File: src/rtl/imem_cache.sv
// imem_cache: direct-mapped, read-only instruction cache with a word-serial whole-line refill.
// Latency: a hit answers combinationally in the request cycle; a miss costs at least WORDS+1 cycles until the hit.
// Backpressure: valid stays low for the whole refill; refill beats advance only on mem_rvalid.
// Ports: clk, rst (synchronous, active-high); req/addr/flush lookup inputs; valid/data hit outputs;
//        mem_req/mem_addr refill word request; mem_rdata/mem_rvalid refill beat return.
module imem_cache #(
    parameter int LINES = 16,
    parameter int WORDS = 4
) (
    input  logic        clk,
    input  logic        rst,
    input  logic [31:0] addr,
    input  logic        req,
    input  logic        flush,
    output logic [31:0] data,
    output logic        valid,
    output logic        mem_req,
    output logic [31:0] mem_addr,
    input  logic [31:0] mem_rdata,
    input  logic        mem_rvalid
);
    localparam int OFF_W  = $clog2(WORDS);
    localparam int IDX_W  = $clog2(LINES);
    localparam int TAG_W  = 30 - OFF_W - IDX_W;
    localparam int BASE_W = 30 - OFF_W;

    typedef enum logic {ST_IDLE, ST_REFILL} state_t;
    state_t state_q, state_d;

    // Line storage; only the valid bits carry a reset.
    logic [LINES-1:0] line_vld_q;
    logic [TAG_W-1:0] tag_q  [LINES];
    logic [31:0]      word_q [LINES][WORDS];

    // Refill bookkeeping: latched line base (word address without offset) and current beat.
    logic [BASE_W-1:0] base_q;
    logic [OFF_W-1:0]  beat_q;
    logic              flush_pend_q;

    logic [OFF_W-1:0] a_word;
    logic [IDX_W-1:0] a_idx;
    logic [TAG_W-1:0] a_tag;
    logic [IDX_W-1:0] r_idx;
    logic [TAG_W-1:0] r_tag;
    logic             hit;
    logic             start_refill;
    logic             beat_done;
    logic             last_beat;
    logic             unused_addr_bits;

    assign a_word = addr[2 +: OFF_W];
    assign a_idx  = addr[2 + OFF_W +: IDX_W];
    assign a_tag  = addr[31 -: TAG_W];
    assign r_idx  = base_q[IDX_W-1:0];
    assign r_tag  = base_q[BASE_W-1 -: TAG_W];
    // Byte offset within the word is irrelevant to a word fetch.
    assign unused_addr_bits = ^addr[1:0];

    always_comb begin
        state_d      = state_q;
        start_refill = 1'b0;
        beat_done    = 1'b0;
        last_beat    = 1'b0;
        valid        = 1'b0;
        data         = '0;
        mem_req      = 1'b0;
        mem_addr     = '0;
        hit          = line_vld_q[a_idx] && (tag_q[a_idx] == a_tag);
        case (state_q)
            ST_IDLE: begin
                // A flush in the same cycle suppresses both the hit and any refill start.
                valid = req && hit && !flush;
                if (valid) begin
                    data = word_q[a_idx][a_word];
                end
                if (req && !hit && !flush) begin
                    start_refill = 1'b1;
                    state_d      = ST_REFILL;
                end
            end
            ST_REFILL: begin
                // Address comes only from registered base/beat, so it is stable until mem_rvalid.
                mem_req   = 1'b1;
                mem_addr  = {base_q, beat_q, 2'b00};
                beat_done = mem_rvalid;
                last_beat = mem_rvalid && (beat_q == OFF_W'(WORDS - 1));
                if (last_beat) begin
                    state_d = ST_IDLE;
                end
            end
            default: state_d = ST_IDLE;
        endcase
    end

    always_ff @(posedge clk) begin
        if (rst) begin
            state_q      <= ST_IDLE;
            line_vld_q   <= '0;
            flush_pend_q <= 1'b0;
            beat_q       <= '0;
        end else begin
            state_q <= state_d;
            if (state_q == ST_IDLE) begin
                if (flush) begin
                    line_vld_q <= '0;
                end
                if (start_refill) begin
                    beat_q <= '0;
                end
            end else begin
                if (flush) begin
                    flush_pend_q <= 1'b1;
                end
                if (beat_done) begin
                    beat_q <= beat_q + 1'b1;
                end
                if (last_beat) begin
                    flush_pend_q <= 1'b0;
                    // A flush seen at any point of the refill also kills the line just filled.
                    if (flush_pend_q || flush) begin
                        line_vld_q <= '0;
                    end else begin
                        line_vld_q[r_idx] <= 1'b1;
                    end
                end
            end
        end
    end

    // Unreset payload; a partially written line is harmless because its valid bit stays clear.
    always_ff @(posedge clk) begin
        if (start_refill) begin
            base_q <= addr[31 -: BASE_W];
        end
        if (beat_done && !rst) begin
            word_q[r_idx][beat_q] <= mem_rdata;
        end
        if (last_beat && !rst) begin
            tag_q[r_idx] <= r_tag;
        end
    end
endmodule

File: config.mk
export PLATFORM = asap7
export DESIGN_NAME = imem_cache
export DESIGN_NICKNAME = d
export VERILOG_FILES = /design/src/rtl/imem_cache.sv
export SDC_FILE = /design/constraint.sdc
export NUM_CORES = 2
export LEC_CHECK = 0
export BUFFER_PORTS_ARGS = -buffer_cell BUFx4_ASAP7_75t_R
export CAP_MARGIN = 30
export CORE_MARGIN = 0.5
export CORE_UTILIZATION = 55
export CORNER = BC
export CTS_CLUSTER_SIZE = 10
export DETAILED_ROUTE_END_ITERATION = 7
export GPL_TIMING_DRIVEN = 0
export PLACE_DENSITY = 0.73
export SETUP_SLACK_MARGIN = 40.0
export SLEW_MARGIN = 5
export SYNTH_ARGS = -nofsm -noshare
export SYNTH_HDL_FRONTEND = slang
export SYNTH_SLANG_ARGS = --single-unit
File: constraint.sdc
# times in ps, capacitances in fF
create_clock -name clk -period 610 [get_ports clk]
set_clock_uncertainty 5 [all_clocks]
set_input_delay 30.5 -clock clk [delete_from_list [all_inputs] [get_ports clk]]
set_output_delay 30.5 -clock clk [all_outputs]
set_load 1 [all_outputs]
==> results.yml <==
clock_network:
  numCtsBuffers: 285
  clkLatencyLatePin_ps: 112
  postCtsSetupRepairBufs: 0
  cts-root-buf: "BUFx16f"
  cts.path.max_buffers: 4
  cts_tree: "done"
  cts.repair.resized: 0
  path_clk_slew_ps: 10
  clock_sinks: 2480
  htreeDepth: 5
floorplan:
  die_x_um: 56.48
  dieArea_um2: 3190
  io_pins: 135
  num_rows: 205
  start_util: 0.5521
  die_h_um: 56.48
  core-area_um2: 3067
sta:
  worst_pin_slew_ps: 160.7
  holdWs_ps: 10.79
  rsz0062_at_grt: "false"
  min_period_over_period: 0.9499
  finalSetupViolations: 0
  max_freq_ghz: 1.726
  fin_crit_ps: 579.5
  tns_ps: 0
  slew_headroom: 0.4978
  hold_viol_final: 0
  drv_slew: 0
  fin_ws_ps: 30.55
worst_setup_path:
  ff2ff_setup_slack_ps: 225
  startpoint: "addr[5]"
  rr_startpoint: "state_q"
  ff2ff_path_depth: 9
  required_ps: 575
  endpoint: "data[4]"
  cp-start-kind: "input pin"
  endpoint_kind: "output pin"
  crit_arrival_ps: 544
  critPathKind: "in2out"
  crit_fanout: 10
  rr_endpoint: "tag_q[3][17]"
drt:
  wl_per_cell_um: 6.080
  ant_nets: 0
  vias: 159400
  viasPerCell: 10.78
  dr.pass1.iters: 8
  route.detailed.drc: 0
  drt_wl_total_mm: 89.92
  drtIter0Drc: 5350
placement:
  dp.final_hpwl_mm: 62.89
  routabilityCongestion: 0.8267
  dp_slack_ps: 81.16
  portBuffers: 93
  place_area_um2: 1721
flow_run:
  drv_cap: 0
synthesis:
  postSynthAreaPerCell_um2: 0.1261
  synthTopCellsByArea: "DFFHQNx1 43%, AO21x1 19%, NOR2x1 10%, AND2x2 7.0%, BUFx2 5.6%"
  synth-seq-cells: 2480
  ys_seq_area_frac: 0.4271
  synth_top_cell_by_area: "DFFHQNx1"
  ys_warn_count: 1
  synth_area_um2: 1693
  yosysUniqueCellTypes: 44
  yosysTopAreaCellShare: 0.4271
  synth_cells: 13430
grt:
  grt_max_degree: 11
  gr-usage-all-layers: 0.3206
  grt_pass1_wl_mm: 110.7
  grt_overflow: 0
  grt_pass1_vias: 122800
cells_and_area:
  layout.nets: 14220
  n_antenna_cell: 0
  fin_area_um2: 1874
  drive_gt1_frac: 0.3084
  nFillCells: 15340
  areaGrowthSynthToFinish_pct: 10.70
pwr:
  power_density_nw_per_um2: 9956
  power.leakage_nw: 1301
  vdd_drop_max_uv: 4732
  p_total_mw: 18.66
hold_path:
  hold_path.class: "in2reg"
status:
  status: "finished clean"
-- what timing repair did --
item | 4_1_cts | 5_1_grt
endpoints found under the setup margin | 0 | 0
endpoints found under the hold margin | 1850 | 0
hold buffers | 342 | 0
-- metrics by stage --
step,std cells,utilization
final,14790,0.6112
after global routing,14790,0.6112
after CTS,14790,0.6112
after detailed placement,14140,0.5611
after global placement,14140,0.5611
after floorplan,13430,-
-- Yosys cell counts, drive strengths merged --
| cell type | instances |
|---|---|
| AO21 | 3653 |
| DFFHQN | 2480 |
| NOR2 | 2019 |
| AND2 | 1349 |
| BUF | 1349 |
| NAND2 | 505 |
| OA211 | 470 |
| AOI21 | 331 |
| INV | 301 |
| OA21 | 204 |
| OR2 | 190 |
| OR3 | 164 |
| AND3 | 122 |
| OAI21 | 101 |
| OA31 | 28 |
| AOI211 | 23 |
| NAND3 | 22 |
| OAI22 | 17 |
| AND4 | 11 |
| AO33 | 11 |
| AOI22 | 11 |
| OR4 | 10 |
| NOR3 | 9 |
| AO22 | 8 |
| AO211 | 7 |
| AO221 | 6 |
| OA33 | 6 |
| OA22 | 4 |
| OR5 | 4 |
| AOI221 | 3 |
| AND5 | 2 |
| AO32 | 2 |
| XNOR2 | 2 |
| AO222 | 1 |
| OA221 | 1 |
| TIELO | 1 |
-- worst min path at each step --
stage	start	endpoint	slack (ps)	depth (start not counted)
floorplan	tag_q[7][15]	tag_q[7][15]	29	1
global placement	tag_q[7][8]	tag_q[7][8]	30	1
detailed placement	tag_q[1][15]	tag_q[1][15]	31	1
CTS	addr[14]	base_q[10]	0.5	9
global route	mem_rdata[6]	word_q[14][38]	11	5
finish	mem_rdata[12]	word_q[12][76]	11	4
-- layout make-up --
class / count / area (um^2) / area share
Tie cell: 2 / 0.08748 / 0.00004668
Clock buffer: 291 / 123.4 / 0.06586
Tap cell: 617 / 17.99 / 0.009600
Clock inverter: 18 / 5.190 / 0.002769
Sequential cell: 2480 / 723.2 / 0.3859
Multi-Input combinational cell: 9296 / 856.5 / 0.4570
Inverter: 301 / 13.24 / 0.007064
Buffer: 1349 / 100.2 / 0.05347
Timing Repair Buffer: 435 / 34.42 / 0.01837
-- metal layers --
| metal | part of all wire | routed length [um] | vias to the layer above | track usage |
|---|---|---|---|---|
| M5 | 0.13 | 11290 | 1614 | 0.2300 |
| M7 | 0.0022 | 194 | - | 0.004150 |
| M3 | 0.39 | 34700 | 23740 | 0.5397 |
| M6 | 0.028 | 2541 | 107 | 0.03701 |
| M1 | - | - | 46000 | - |
| M2 | 0.22 | 20080 | 80830 | 0.5494 |
| M4 | 0.23 | 21110 | 7128 | 0.2727 |
-- worst max-delay path: stages --
cell and delay (ps):
BUFx12f 13, BUFx12f 16, BUFx3 29, BUFx2 32, BUFx2 47, BUFx2 51, BUFx2 44, BUFx2 46
AO21x1 28, AND3x1 23, OR3x1 40, NAND2x1 20, OA211x2 25, BUFx4 19
-- cells by family (layout without fill, tap and decap cells) --
kind of cell,after synthesis,in the layout,share of synthesized area
and+or+nand+nor,4407,4407,0.2294
DFF,2480,2480,0.4271
buffers and inverters,1650,2394,0.06701
xor gates and xnor gates,2,2,0.0001894
AOI/OAI and AO/OA,4887,4887,0.2762
other,1,2,0.00002583
-- layout by cell type, fill, tap and decap left out, types with 6 or more instances in the layout --
| cell | Yosys | routed |
|---|---|---|
| AO21x1 | 3653 | 3653 |
| DFFHQNx1 | 2480 | 2480 |
| NOR2x1 | 2018 | 2018 |
| BUFx2 | 1304 | 1646 |
| AND2x2 | 1347 | 1347 |
| NAND2x1 | 505 | 505 |
| OA211x2 | 470 | 470 |
| AOI21x1 | 331 | 331 |
| INVx1 | 298 | 298 |
| BUFx24 | 0 | 258 |
| OA21x2 | 204 | 204 |
| OR2x2 | 190 | 190 |
| OR3x1 | 164 | 164 |
| AND3x1 | 122 | 122 |
| OAI21x1 | 101 | 101 |
| BUFx4 | 0 | 93 |
| BUFx16f | 0 | 33 |
| OA31x2 | 28 | 28 |
| BUFx3 | 27 | 27 |
| AOI211x1 | 23 | 23 |
| NAND3x1 | 22 | 22 |
| OAI22x1 | 17 | 17 |
| AND4x1 | 11 | 11 |
| AO33x2 | 11 | 11 |
| AOI22x1 | 11 | 11 |
| OR4x1 | 10 | 10 |
| BUFx6f | 9 | 9 |
| NOR3x1 | 9 | 9 |
| AO22x1 | 8 | 8 |
| INVx8 | 0 | 8 |
| AO211x2 | 7 | 7 |
| BUFx4f | 6 | 6 |
| OA33x2 | 6 | 6 |
| AO221x1 | 6 | 6 |
| CKINVDCx12 | 0 | 6 |
-- registers in the layout, indices dropped and copies added (netlist names) --
signal	flops
base_q	28
word_q	2048
tag_q	384
beat_q	2
flush_pend_q	1
state_q	1
line_vld_q	16
-- where the power goes --
group / switching (mW) / internal (mW)
Sequential: 0.301 / 6.85
Clock: 2.84 / 6.16
Combinational: 1.45 / 1.06
Total: 4.60 / 14.1
(Power assumes the default switching activity.)
